**config.mk**
```make
export PLATFORM = ihp-sg13g2
export DESIGN_NAME = disp_blink_mod
export DESIGN_NICKNAME = d
export VERILOG_FILES = /design/src/rtl/disp_pkg.sv /design/src/rtl/blink_prescaler.sv /design/src/rtl/disp_blink_mod.sv
export SDC_FILE = /design/constraint.sdc
export NUM_CORES = 1
export LEC_CHECK = 0
export ABC_AREA = 1
export BUFFER_PORTS_ARGS = -buffer_cell sg13g2_buf_4
export CORE_UTILIZATION = 57
export DETAILED_ROUTE_END_ITERATION = 12
export GPL_TIMING_DRIVEN = 1
export PLACE_DENSITY = 0.87
export SLEW_MARGIN = 20
export SYNTH_ARGS = -nofsm -noshare
export SYNTH_HDL_FRONTEND = slang
export SYNTH_SLANG_ARGS = --single-unit
```
**constraint.sdc**
```tcl
create_clock -name clk -period 3.2 [get_ports clk]
set_clock_uncertainty 0.05 [all_clocks]
set_input_delay 0.96 -clock clk [delete_from_list [all_inputs] [get_ports clk]]
set_output_delay 0.96 -clock clk [all_outputs]
set_load 0.05 [all_outputs]
```
**src/rtl/disp_pkg.sv**
```systemverilog
// Shared constants for the display conditioning stage.
// Digit indices, nibble positions and blink defaults.
package disp_pkg;

    localparam int NUM_DIGITS = 4;
    localparam int DIG_W      = 4;

    localparam int DIG3 = 3;
    localparam int DIG2 = 2;
    localparam int DIG1 = 1;
    localparam int DIG0 = 0;

    localparam int NIB3_LSB = DIG3 * DIG_W;
    localparam int NIB2_LSB = DIG2 * DIG_W;
    localparam int NIB1_LSB = DIG1 * DIG_W;
    localparam int NIB0_LSB = DIG0 * DIG_W;

    localparam logic BLANK_ON = 1'b1;

    localparam int DEFAULT_HALF_PERIOD = 12_500_000;

endpackage

```
**src/rtl/blink_prescaler.sv**
```systemverilog
// Blink half-period prescaler with phase flag.
// A restart forces the ON phase and clears the count.
module blink_prescaler
    import disp_pkg::*;
#(
    parameter int HALF_PERIOD = DEFAULT_HALF_PERIOD
) (
    input  logic clk,
    input  logic rst_n,
    input  logic restart,
    output logic phase,
    output logic phase_next
);

    localparam int CNT_W =
        (HALF_PERIOD > 1) ? $clog2(HALF_PERIOD) : 1;
    localparam logic [CNT_W-1:0] TC = CNT_W'(HALF_PERIOD - 1);

    logic [CNT_W-1:0] cnt;
    logic [CNT_W-1:0] cnt_next;

    // Restart takes priority over a coincident terminal count.
    always_comb begin
        cnt_next   = cnt + CNT_W'(1);
        phase_next = phase;
        if (restart) begin
            cnt_next   = '0;
            phase_next = 1'b1;
        end else if (cnt == TC) begin
            cnt_next   = '0;
            phase_next = ~phase;
        end
    end

    always_ff @(posedge clk or negedge rst_n) begin
        if (!rst_n) begin
            cnt   <= '0;
            phase <= 1'b1;
        end else begin
            cnt   <= cnt_next;
            phase <= phase_next;
        end
    end

endmodule

```
**src/rtl/disp_blink_mod.sv**
```systemverilog
// Registers the BCD digit word and builds the per-digit blank
// vector from blink selection and leading-zero suppression.
module disp_blink_mod
    import disp_pkg::*;
#(
    parameter int HALF_PERIOD = DEFAULT_HALF_PERIOD
) (
    input  logic        clk,
    input  logic        rst_n,
    input  logic [15:0] digits_in,
    input  logic [3:0]  blink_mask,
    input  logic        lz_en,
    output logic [15:0] digits_out,
    output logic [3:0]  blank,
    output logic        phase
);

    logic [3:0] mask_q;
    logic [3:0] lz;
    logic [3:0] blank_next;
    logic       restart;
    logic       phase_next;

    assign restart = (blink_mask != mask_q);

    blink_prescaler #(
        .HALF_PERIOD (HALF_PERIOD)
    ) u_prescaler (
        .clk        (clk),
        .rst_n      (rst_n),
        .restart    (restart),
        .phase      (phase),
        .phase_next (phase_next)
    );

    // Zero suppression runs left to right and never reaches digit 0.
    always_comb begin
        lz       = '0;
        lz[DIG3] = lz_en
                 & (digits_in[NIB3_LSB +: DIG_W] == '0);
        lz[DIG2] = lz[DIG3]
                 & (digits_in[NIB2_LSB +: DIG_W] == '0);
        lz[DIG1] = lz[DIG2]
                 & (digits_in[NIB1_LSB +: DIG_W] == '0);
        lz[DIG0] = 1'b0;
    end

    always_comb begin
        blank_next = '0;
        for (int i = 0; i < NUM_DIGITS; i++) begin
            blank_next[i] =
                ((blink_mask[i] & ~phase_next) | lz[i])
                ? BLANK_ON : ~BLANK_ON;
        end
    end

    always_ff @(posedge clk or negedge rst_n) begin
        if (!rst_n) begin
            mask_q     <= '0;
            digits_out <= '0;
            blank      <= '0;
        end else begin
            mask_q     <= blink_mask;
            digits_out <= digits_in;
            blank      <= blank_next;
        end
    end

endmodule
```
==> results of run 1 <==
area by class of cell:
| class | instances | area, um2 | share of cell area |
|---|---|---|---|
| clock buffers | 9 | 130.6 | 0.03006 |
| clock inverters | 7 | 38.10 | 0.008768 |
| inverters | 25 | 137.9 | 0.03173 |
| multi-input cells | 105 | 956.2 | 0.2200 |
| flip-flops and latches | 49 | 2400 | 0.5524 |
| repair buffers | 51 | 682.2 | 0.1570 |
state kept, by name (all words and copies together), names as in the netlist:
signal and count:
u_prescaler.cnt 24, u_prescaler.phase 1, digits_out 16, mask_q 4
blank 4
layout by cell type (no fill, tap or decap):
cell type        instances
sg13g2_and2_1            1
sg13g2_nor4_1            4
sg13g2_buf_1             8
sg13g2_buf_4            52
sg13g2_a21o_1            1
sg13g2_inv_2             1
sg13g2_nand2b_2          1
sg13g2_nor2b_2           1
sg13g2_nor3_2            4
sg13g2_nand2_2           2
sg13g2_nand2_1          17
sg13g2_nand3_1           5
sg13g2_or4_1             1
sg13g2_nor2_1           27
sg13g2_nor2b_1           4
sg13g2_o21ai_1           4
sg13g2_xnor2_1           4
sg13g2_dfrbpq_1         49
sg13g2_nand4_1           2
sg13g2_nand2b_1          2
sg13g2_inv_1            31
sg13g2_a21oi_1           4
sg13g2_nor3_1           21
cells in the mapped netlist (all sizes together):
cell type,number
a21oi,4
o21ai,4
nand4,2
nor2b,5
nand2,19
or4,1
xnor2,4
dfrbpq,49
nor4,4
nand2b,3
nand3,5
and2,1
nor3,25
nor2,27
buf,1
a21o,1
inv,25
routing by layer:
| layer | vias to the layer above | share of wire |
|---|---|---|
| Metal1 | 750 | - |
| Metal2 | 579 | 0.64 |
| Metal3 | 7 | 0.34 |
| Metal4 | 0 | 0.016 |
| Metal5 | - | 0 |
stage by stage:
step           utilization  power [uW]  setup WS (ns)
2_1_floorplan            -       867.8          1.403
3_3_place_gp        0.7105       906.1          1.160
3_5_place_dp        0.7105       907.8          1.066
4_1_cts             0.7392        1146          1.204
5_1_grt             0.7392        1173         0.9748
6_report            0.7392        1137          1.211
worst reg2reg max path, stage by stage (launching register included):
cell	delay [ns]
sg13g2_dfrbpq_1	0.21
sg13g2_nand2_2	0.08
sg13g2_nor3_2	0.15
sg13g2_nand4_1	0.22
sg13g2_nor3_2	0.17
sg13g2_nand3_1	0.21
sg13g2_nor3_2	0.17
sg13g2_nand3_1	0.23
sg13g2_nor3_2	0.18
sg13g2_nand2_2	0.09
sg13g2_nand2b_2	0.04
sg13g2_nor2b_2	0.09
report_power, final:
group	switching (uW)	internal (uW)	total (uW)
Clock	131	110	241
Combinational	36.2	27.4	63.5
Sequential	2.92	830	833
Total	170	967	1140
logic make-up (layout without fill, tap and decap cells):
| family | after synthesis | after routing | synth area share |
|---|---|---|---|
| xor+xnor | 4 | 4 | 0.01658 |
| simple gates | 92 | 92 | 0.2321 |
| flops | 49 | 49 | 0.6855 |
| compound gates | 9 | 9 | 0.02435 |
| buf+inv | 26 | 92 | 0.04145 |
worst min-delay path by stage:
stage	startpoint	end	slack, ns	cells after the start
after floorplan	u_prescaler.cnt[0]$_DFF_PN0_	u_prescaler.cnt[0]$_DFF_PN0_	0.21	1
after global placement	u_prescaler.cnt[0]$_DFF_PN0_	u_prescaler.cnt[0]$_DFF_PN0_	0.22	1
after detailed placement	u_prescaler.cnt[0]$_DFF_PN0_	u_prescaler.cnt[0]$_DFF_PN0_	0.24	1
after CTS	u_prescaler.cnt[0]$_DFF_PN0_	u_prescaler.cnt[0]$_DFF_PN0_	0.25	1
after global routing	u_prescaler.cnt[0]$_DFF_PN0_	u_prescaler.cnt[0]$_DFF_PN0_	0.27	1
final	u_prescaler.cnt[0]$_DFF_PN0_	u_prescaler.cnt[0]$_DFF_PN0_	0.25	1
==> run summary, run 1 <==
The post-cts gate resize count came out at 0. The floorplan step set the die width to 113.4 um. The count of input and output buffers is 43. The clock root buffer is sg13g2_buf_4. The count of inserted tapcells is 0.

The sequential element share of the synthesized area is 0.6855. The growth of design area from synthesis to finish came out at 24.09%. The final critical path time including I/O delays and setup is 1.989 ns. The number of standard-cell rows in the floorplan is 20. The post-synthesis instance area is 0.003502 mm2. The worst supply voltage drop on vdd came out at 1.672 mV. The floorplan die area is 0.01286 mm2. The number of warnings reported in the yosys synthesis log is 1. After filler insertion, the fill cell instance count of the layout stands at 257. The proportion of layout cells with a drive suffix above 1 came out at 0.2480. The boundary pin count came out at 44. The total cell area at the placement stage is 0.004177 mm2. Tracing the worst setup path back leads to its startpoint at u_prescaler.cnt[0]$_DFF_PN0_. The via count of the first global-routing pass is 1435. Detailed routing placed a total of 91 um of wire on Metal4. The maximum level of the CTS H-tree came out at 3. The actual transition at the worst max-transition pin came out at 0.2567 ns. The required time at the worst-slack endpoint is 3.26 ns. The number of max-fanout violations in the final report came out at 0. The critical path goes through nand2_2 > nor3_2 > nand4_1 > nor3_2 > nand3_1 > nor3_2 > nand3_1 > nor3_2 > nand2_2 > nand2b_2 > nor2b_2. Across all register-to-register paths, the minimum setup slack is 1.21 ns. The most prevalent standard cell on the critical path is sg13g2_nor3_2. The buffer and inverter count on the worst path came out at 0. The number of instances in the synthesized netlist came out at 180. TritonCTS built the clock tree. For this configuration, the core starts out at a cell density of 0.5957. Dividing the detail-routed wire length by the instance count gives 22.69 um. For this run, global-route usage on Metal4 was measured as 0.002259. The top fanout value on the critical path came out at 5. At the end of routability-driven placement, the weighted congestion stood at 0.4943. The final count of pins violating max slew came out at 0. Setup violations remaining at the end of the flow were counted as 0.

The critical path depth in cells is 11. Of the post-synthesis cell area, the dominant cell type holds 0.6855. Max-cap violations in this run came to 0.

The share of the clock period used by the worst path after layout came out at 0.6217. After detailed routing, the number of remaining DRC violations is 0. The clock transition time at the flip-flop clock pins of the worst setup and hold paths came out at 0.05 ns. The kind of cell adding the most delay to the critical path is simple AND/OR/NAND/NOR gates. The number of nets in the layout came out at 264. In this run the worst setup path terminates at u_prescaler.cnt[23]$_DFF_PN0_. The worst hold margin came out at 0.2464 ns. The total global routing overflow came out at 0. Once detail routing completed, the nets flagged for antenna violations numbered 0.

The worst setup path is launched from a flip-flop. The data arrival time of the worst path came out at 2.05 ns. The core footprint came out at 0.005879 mm2.

The number of cells on the worst reg-to-reg path is 11. The remaining max-slew budget at the tightest pin came out at 0.8976. The flow ran to the end, and the final reports show no timing, DRC or antenna violations. The global-route track usage on Metal3 is 0.08484. The number of sinks handled by clock tree synthesis came out at 49. In the routed layout, each cell is associated on average with a via count of 5.431. The number of hold violations in the final report came out at 0. The kind of capture point of the worst setup path is a flip-flop.

Once layout is complete, the cells apart from fillers number 246. The cell count after placement is 230. In this run the critical register-to-register path is captured at u_prescaler.cnt[23]$_DFF_PN0_.

The total length of routed wires came out at 5.581 mm. Entering global routing, the biggest net connects 9 pins. The synthesized area per cell came out at 19.45 um2.

The min-delay analysis places its worst path in the category reg -> reg. The number of nets in the synthesized netlist came out at 203. In this run the power density over the cells is 261.7 mW/mm2. For this block, wires on Metal2 add up to 3.572 mm. The floorplan die height came out at 113.4 um.

The register bit count reported by yosys came out at 49. The critical-path cell with the highest stage delay is sg13g2_nand3_1. The number of buffers added by the clock tree synthesis step is 9. The number of buffers on the longest clock path came out at 2. The first TritonRoute pass finished after 3 iterations. In this design, the stage delay of the slowest critical-path cell is 0.23 ns. The setup fix buffers added after clock tree synthesis is 0. Setup repair after global routing left no endpoint under its margin. Summed over all cells, the static leakage comes to 0.1246 uW.

The sum of negative setup slack came out at 0 ns. The biggest area contributor in the post-synthesis netlist is sg13g2_dfrbpq_1. In this run, the number of DRC markers left after iteration 0 of detailed routing was 48. The number of antenna violations at the first check in global routing came out at 0. The clock latency on the worst-skew pair is 0.23 ns. The setup path with the least slack is of type reg -> reg. Sorting the synthesized cells by area gives the leading types as sg13g2_dfrbpq_1 (69%), sg13g2_nor2_1 (5.6%), sg13g2_nor3_1 (5.4%), sg13g2_inv_1 (3.7%), sg13g2_nand2_1 (3.5%). The first global-routing pass estimated 9.028 mm of wire. For this run, global-route usage on Metal2 was measured as 0.1939. The busiest layer in global routing is Metal2. The total number of vias came out at 1336. The count of hold-fix buffers inserted at cts came out at 0. The number of distinct library cells after synthesis is 22.

The peak clock frequency supported by timing is 502.7 MHz. In the detailed route, the total length drawn on Metal3 is 1.917 mm. The startpoint identified for the worst register-to-register timing path is u_prescaler.cnt[0]$_DFF_PN0_. 0 antenna diodes ended up in the layout. The half-perimeter wire length after detailed placement is 4.517 mm. The final design instance area without fill came out at 0.004345 mm2. The aggregate global-route resource usage came out at 0.06678.
No activity file was read; power rests on OpenSTA's default activity.
==> run 2: changes to the inputs <==
- CORE_UTILIZATION: 57 -> 53
- PLACE_DENSITY: 0.87 -> 0.81
- clock period: 3.2 -> 1.9 ns (I/O delays scaled with it)
==> run 2 against run 1 <==
Net effect:
- critical path depth rose by 1
- design area rose by 0.54%
- cell count rose by 0.81%
- hold slack got worse by 0.0094 ns
- core utilization fell by 5.7 points
- non-clock buffer count rose by 2
- die area rose by 5.2%
- sequential cell count did not move
- global-route usage fell by 0.51 points
- total power rose by 68%
- critical path type unchanged
==> run summary, run 2 (synthesis results as in run 1) <==
The run finished with clean final reports. The floorplan has 21 rows. Of the cells placed in the final design, the portion with a size suffix greater than 1 is 0.2540.

The total of endpoints with negative setup slack in the final report came out at 0. The worst register-to-register path begins at u_prescaler.cnt[0]$_DFF_PN0_. The count of inserted tapcells came out at 0.

The worst min-delay path endpoint is u_prescaler.cnt[0]$_DFF_PN0_. The clock root buffer is sg13g2_buf_4. Dividing total power by cell area gives a power density of 438.4 mW/mm2. STA classifies the critical path endpoint as a flip-flop.

Along the worst hold path, the cell count comes to 1. The portion of total power attributed to the clock network is 0.212. The number of filler instances in the final layout came out at 309. For this configuration, the core starts out at a cell density of 0.5471. The total length of routed wires is 5.675 mm.

The tree built by TritonCTS fans out to 49 sinks. The switching power of the nets came out at 286.3 uW. Once detail routing completed, the nets flagged for antenna violations numbered 0. The count of hold-fix buffers inserted at cts is 0. The worst setup path is launched from a flip-flop. The cell count after placement is 231. Of the total power, combinational logic draws 0.056. The width of the die came out at 116.3 um. The growth of design area from synthesis to finish is 24.77%.

u_prescaler.cnt holds more flip-flops than any other register. The number of antenna violations at the first check in global routing is 0. Dividing the final minimum period by the clock period gives 0.9308. The tightest hold path in the finished design has a slack of 0.2370 ns.

The floorplan die area came out at 0.01352 mm2. The design draws 1916 uW. The register with the most flip-flops in the layout has 24 of them.

The layer flagged by global routing as most heavily used is Metal2. The number of buffers on the longest clock path is 2. The number of hold violations in the final report came out at 0. For this run, the total global-route usage over all layers was measured as 0.06170.

The total number of vias came out at 1350. For flop-to-flop paths, the worst setup slack is 0.13 ns. The total global routing overflow is 0. In this run the static leakage power is 0.1524 uW.

The worst register-to-register path ends at u_prescaler.cnt[23]$_DFF_PN0_. The largest registers in the layout are u_prescaler.cnt x24, digits_out x16. The clock reaches the later pin of the worst-skew pair after 0.23 ns. The detailed-router iteration count before antenna repair is 4. The via density per instance came out at 5.444. Pin placement for this block handled 44 I/O pins. The Metal2 usage in global routing is 0.1803. The worst supply voltage drop on vdd came out at 3.515 mV.

The utilization after layout is 0.6825. The beginning of the critical path is u_prescaler.cnt[0]$_DFF_PN0_. The total of max-cap violations came out at 0. Subtracting the final worst setup slack from the clock period gives 1.769 ns.

The clock transition time at the flip-flop clock pins of the worst setup and hold paths is 0.05 ns. The switching part of the total came out at 0.1495. The number of nets in the layout is 266.

In this run, the number of DRC markers left after iteration 0 of detailed routing was 71. The tightest min-delay check is of the reg -> reg type. The via count of the first global-routing pass was 1440. The actual transition at the worst max-transition pin is 0.2145 ns. In this run the worst path has a maximum fanout of 4.

For the worst setup path, the data arrival time is 1.83 ns. Measured against its own limit, the worst slew margin works out to 0.9145. The maximum level of the CTS H-tree came out at 3. The most common library cell in the layout ignoring fill and taps is sg13g2_buf_4. The share of total power dissipated in sequential elements is 0.732. The pin count of the biggest net entering global routing came out at 9. Once layout is complete, the cells apart from fillers number 248. The final count of pins violating max slew came out at 0.

The count of input and output buffers is 43. The first-pass GRT wire length is 9.237 mm. The global-route track usage on Metal3 is 0.08010. In this run the most critical hold path is launched from u_prescaler.cnt[0]$_DFF_PN0_. The number of DRC violations after detailed routing came out at 0.

TritonCTS built the clock tree. The worst setup path is of the reg -> reg kind. The half-perimeter wire length after detailed placement came out at 4.542 mm. The required time at the worst-slack endpoint came out at 1.96 ns. The core footprint came out at 0.006401 mm2.

The peak clock frequency supported by timing is 565.4 MHz. The routability-driven placement congestion ratio is 0.4640. The number of antenna cells inserted is 0. The number of max-fanout violations in the final report was 0. In this run the vertical extent of the chip is 116.3 um. The routed length per instance came out at 22.88 um. The number of buffers added by the clock tree synthesis step came out at 9. The internal power component is 1629 uW. Leaving out fill and tap cells, the most frequent cells in the layout are sg13g2_buf_4 (53), sg13g2_dfrbpq_1 (49), sg13g2_inv_1 (31).

The number of cells on the worst reg-to-reg path is 12. For this run, global-route usage on Metal4 was measured as 0.
-- run 2: cell count changes in the layout (fill, tap and decap cells not counted) --
cell,delta
sg13g2_buf_2,+1
sg13g2_buf_4,+1
-- run 2: cell type report --
type,instances,area (um2),area share
clock buffer,9,130.6,0.02990
clock inverter,7,38.10,0.008721
inverter,25,137.9,0.03156
multi-input combinational,105,956.2,0.2189
sequential,49,2400,0.5494
timing repair buffer,53,705.8,0.1615
-- run 2: stage by stage --
step	TNS [ns]	cell area, um2	setup WS (ns)
after detailed placement	0	4186	0.1313
after CTS	0	4355	0.1044
after global placement	0	4186	0.1472
final	0	4369	0.1314
after global routing	-0.02480	4369	-0.02397
after floorplan	0	3502	0.2341
-- run 2: worst max-delay path by stage --
| stage | end | cells after the start |
|---|---|---|
| global route | u_prescaler.cnt[23]$_DFF_PN0_ | 12 |
| finish | u_prescaler.cnt[23]$_DFF_PN0_ | 12 |
| global placement | u_prescaler.cnt[23]$_DFF_PN0_ | 11 |
| CTS | u_prescaler.cnt[23]$_DFF_PN0_ | 11 |
| floorplan | u_prescaler.cnt[23]$_DFF_PN0_ | 11 |
| detailed placement | u_prescaler.cnt[23]$_DFF_PN0_ | 11 |
-- run 2: critical path, cell delays in order, from the launching register on --
cell and delay (ns):
sg13g2_dfrbpq_1 0.21, sg13g2_nand2_2 0.08, sg13g2_nor3_2 0.09, sg13g2_nand4_1 0.19, sg13g2_nor3_2 0.16, sg13g2_nand3_1 0.14, sg13g2_nor3_2 0.16, sg13g2_nand3_1 0.14
sg13g2_buf_4 0.11, sg13g2_nor3_2 0.13, sg13g2_nand2_2 0.09, sg13g2_nand2b_2 0.04, sg13g2_nor2b_2 0.09
-- run 2: layer usage --
layer	up-vias	routed length, um
Metal1	756	-
Metal2	574	3673
Metal3	20	1908
Metal4	0	93
Metal5	-	0
-- run 2: repair_timing --
item	CTS	global route
resized for setup	0	0
endpoints found under the setup margin	0	5
setup buffers	0	1
-- run 2: power by group through the flow --
stage	sequential [uW]	clock, uW	combinational (uW)
global route	1400	460	115
finish	1400	406	107
floorplan	1450	0	12.5
CTS	1400	419	109
detailed placement	1420	0	108
global placement	1420	0	107
==> run 3: changes to the inputs <==
- RECOVER_POWER: not set -> 100
==> run 3 against run 2 <==
Net effect:
- largest power group unchanged
- sequential cell count unchanged
- critical endpoint unchanged
- worst setup slack worse by 0.00082 ns
- combinational power down 16%
- count of clock-buffer cells in the layout unchanged
- register-to-register slack about the same
==> run summary, run 3 (synthesis results as in run 1) <==
The number of antenna violations at the first check in global routing was 0. In the final layout, the share of cells above drive strength 1 is 0.08065. The number of filler instances in the final layout came out at 326.

After clock tree synthesis, the clock-pin slew on the worst setup and hold paths is 0.05 ns. The share of the clock period used by the worst path after layout came out at 0.9313. STA classifies the critical path startpoint as a flip-flop. The design received a total of 0 well taps at floorplan. From left edge to right edge, the die measures 116.3 um.

The number of DRC markers in iteration 0 came out at 76. The tightest min-delay check is of the reg -> reg type. The final design instance area without fill is 0.004186 mm2.

Dividing total power by cell area gives a power density of 453.6 mW/mm2. The post-cts gate resize count came out at 0. On the worst path, the slowest cell contributes a delay of 0.21 ns. In the routed design, unresolved DRC markers number 0.

The number of buffers added by the clock tree synthesis step is 9. The number of flip-flops under the largest register name is 24. The worst register-to-register path ends at u_prescaler.cnt[23]$_DFF_PN0_. The first global-routing pass estimated 9.237 mm of wire. After detailed routing, the wire length on Metal2 is 3.701 mm. The aggregate global-route resource usage is 0.06170. Setup violations remaining at the end of the flow were counted as 0. The via density per instance is 5.476. The smallest clock period supported by the final layout is computed as 1.769 ns. The initial core utilization is 0.5471. Summed over all nets, wire length on Metal3 after detailed routing comes to 1.963 mm. In the final layout, the registers with the most flip-flops are u_prescaler.cnt x24, digits_out x16.

The floorplan die area is 0.01352 mm2. In this run the remaining antenna-violating nets after routing total 0. The data arrival time of the worst path came out at 1.83 ns. The end point of the critical path is u_prescaler.cnt[23]$_DFF_PN0_. The most prevalent standard cell on the critical path is sg13g2_nor3_2. The total length of routed wires came out at 5.764 mm. The library cells used most frequently in the layout, excluding fill and tap cells, are sg13g2_dfrbpq_1 (49), sg13g2_buf_1 (34), sg13g2_inv_1 (31). Compared with the post-synthesis result, the final layout area differs by 19.53%. The total cell area at the placement stage came out at 0.004186 mm2.

The actual transition at the worst max-transition pin came out at 0.2429 ns. The core footprint is 0.006401 mm2. The reg-to-reg setup timing slack came out at 0.13 ns. The clock latency on the worst-skew pair came out at 0.23 ns. Counting flops per register, the top entry is u_prescaler.cnt.

The CTS tree is done. The peak clock frequency supported by timing is 565.2 MHz. The required time at the worst-slack endpoint came out at 1.96 ns. The total global routing overflow is 0.

The total number of vias is 1358. The beginning of the critical path is u_prescaler.cnt[0]$_DFF_PN0_. The final count of pins violating max slew came to 0. The number of buffers on the longest clock path is 2.

The worst register-to-register path begins at u_prescaler.cnt[0]$_DFF_PN0_. The detailed-router iteration count before antenna repair is 6. The floorplan step set the die height to 116.3 um. The leakage power came out at 0.1555 uW.

The slowest stage of the critical path belongs to the cell sg13g2_dfrbpq_1. The half-perimeter wire length after detailed placement is 4.542 mm. The routability-driven placement congestion ratio is 0.4640. The count of input and output buffers came out at 43. The run finished with clean final reports.

The via count of the first global-routing pass is 1440. In the detailed route, the total length drawn on Metal4 is 99 um. The cell sitting at the root of the clock tree is a sg13g2_buf_4.

The maximum level of the CTS H-tree is 3. The library cell used most frequently in the layout, excluding fill and tap cells, is sg13g2_dfrbpq_1. The number of standard-cell rows in the floorplan came out at 21.

The pin count of the biggest net entering global routing came out at 9. The sum of negative setup slack is 0 ns. The worst-case IR drop observed on VDD is 2.462 mV. The number of sinks handled by clock tree synthesis is 49. In this run the count of I/O pins placed on the die edge is 44. STA classifies the critical path endpoint as a flip-flop.

The number of cells on the worst reg-to-reg path is 12. The number of antenna cells inserted is 0. The total of max-cap violations came out at 0. Traced cell by cell, the critical path runs through nand2_2 > nor3_2 > nand4_1 > nor3_2 > nand3_1 > nor3_2 > nand3_1 > buf_4 > nor3_2 > nand2_2 > nand2b_2 > nor2b_2. The number of nets in the layout is 266. The remaining max-slew budget at the tightest pin is 0.9031. The number of max-fanout violations in the final report came to 0. The top fanout value on the critical path is 4. The worst setup path is of the reg -> reg kind. The number of hold violations in the final report came out at 0. After detailed routing, the average wire length per cell comes to 23.24 um.
==> run 3: cell count changes in the layout (fill, tap and decap cells not counted), sizes merged <==
cell         previous run  this run
buf                    62        45
dlygate4sd2             0        17
==> run 3: area by class of cell <==
class                   instances  area, um2  share of cell area
repair buffers                 53      522.5              0.1248
clock inverters                 7      38.10            0.009103
multi-input cells             105      956.2              0.2284
flip-flops and latches         49       2400              0.5735
clock buffers                   9      130.6             0.03121
inverters                      25      137.9             0.03294
==> run 3: worst min path at each step <==
stage / slack, ns / endpoint / startpoint / cells after the start
floorplan: 0.21 / u_prescaler.cnt[0]$_DFF_PN0_ / u_prescaler.cnt[0]$_DFF_PN0_ / 1
global placement: 0.22 / u_prescaler.cnt[0]$_DFF_PN0_ / u_prescaler.cnt[0]$_DFF_PN0_ / 1
detailed placement: 0.23 / u_prescaler.cnt[0]$_DFF_PN0_ / u_prescaler.cnt[0]$_DFF_PN0_ / 1
CTS: 0.24 / u_prescaler.cnt[0]$_DFF_PN0_ / u_prescaler.cnt[0]$_DFF_PN0_ / 1
global route: 0.27 / u_prescaler.cnt[0]$_DFF_PN0_ / u_prescaler.cnt[0]$_DFF_PN0_ / 1
finish: 0.24 / u_prescaler.cnt[0]$_DFF_PN0_ / u_prescaler.cnt[0]$_DFF_PN0_ / 1
==> run 3: metrics by stage <==
step	power, uW	utilization	cells	setup slack, ns	hold WS [ns]
after floorplan	1462	-	180	0.2341	0.2079
after global placement	1526	0.6539	231	0.1472	0.2245
after detailed placement	1529	0.6539	231	0.1313	0.2263
after CTS	1930	0.6803	247	0.1044	0.2411
after global routing	1957	0.6539	248	-0.02397	0.2680
final	1899	0.6539	248	0.1306	0.2397
==> run 3: critical path, delay by kind of cell (launching register included) <==
| family | cells | cell delay, ns |
|---|---|---|
| buffers and inverters | 1 | 0.11 |
| DFF | 1 | 0.21 |
| and+or+nand+nor | 11 | 1.31 |
==> run 3: timing repair <==
| item | 4_1_cts | 5_1_grt |
|---|---|---|
| setup buffers | 0 | 1 |
| setup endpoints to repair | 0 | 5 |
| hold buffers | 0 | 0 |
==> run 3: layer usage <==
| metal | vias to the layer above | global-route usage | share of wire |
|---|---|---|---|
| Metal2 | 585 | 0.1803 | 0.64 |
| Metal5 | - | 0 | 0 |
| Metal3 | 21 | 0.08010 | 0.34 |
| Metal4 | 0 | 0 | 0.017 |
| Metal1 | 752 | - | - |
==> run 3: report_power, final <==
part / internal [uW] / switching (uW)
clock: 186 / 221
combinational: 28.9 / 61.4
sequential: 1400 / 4.07
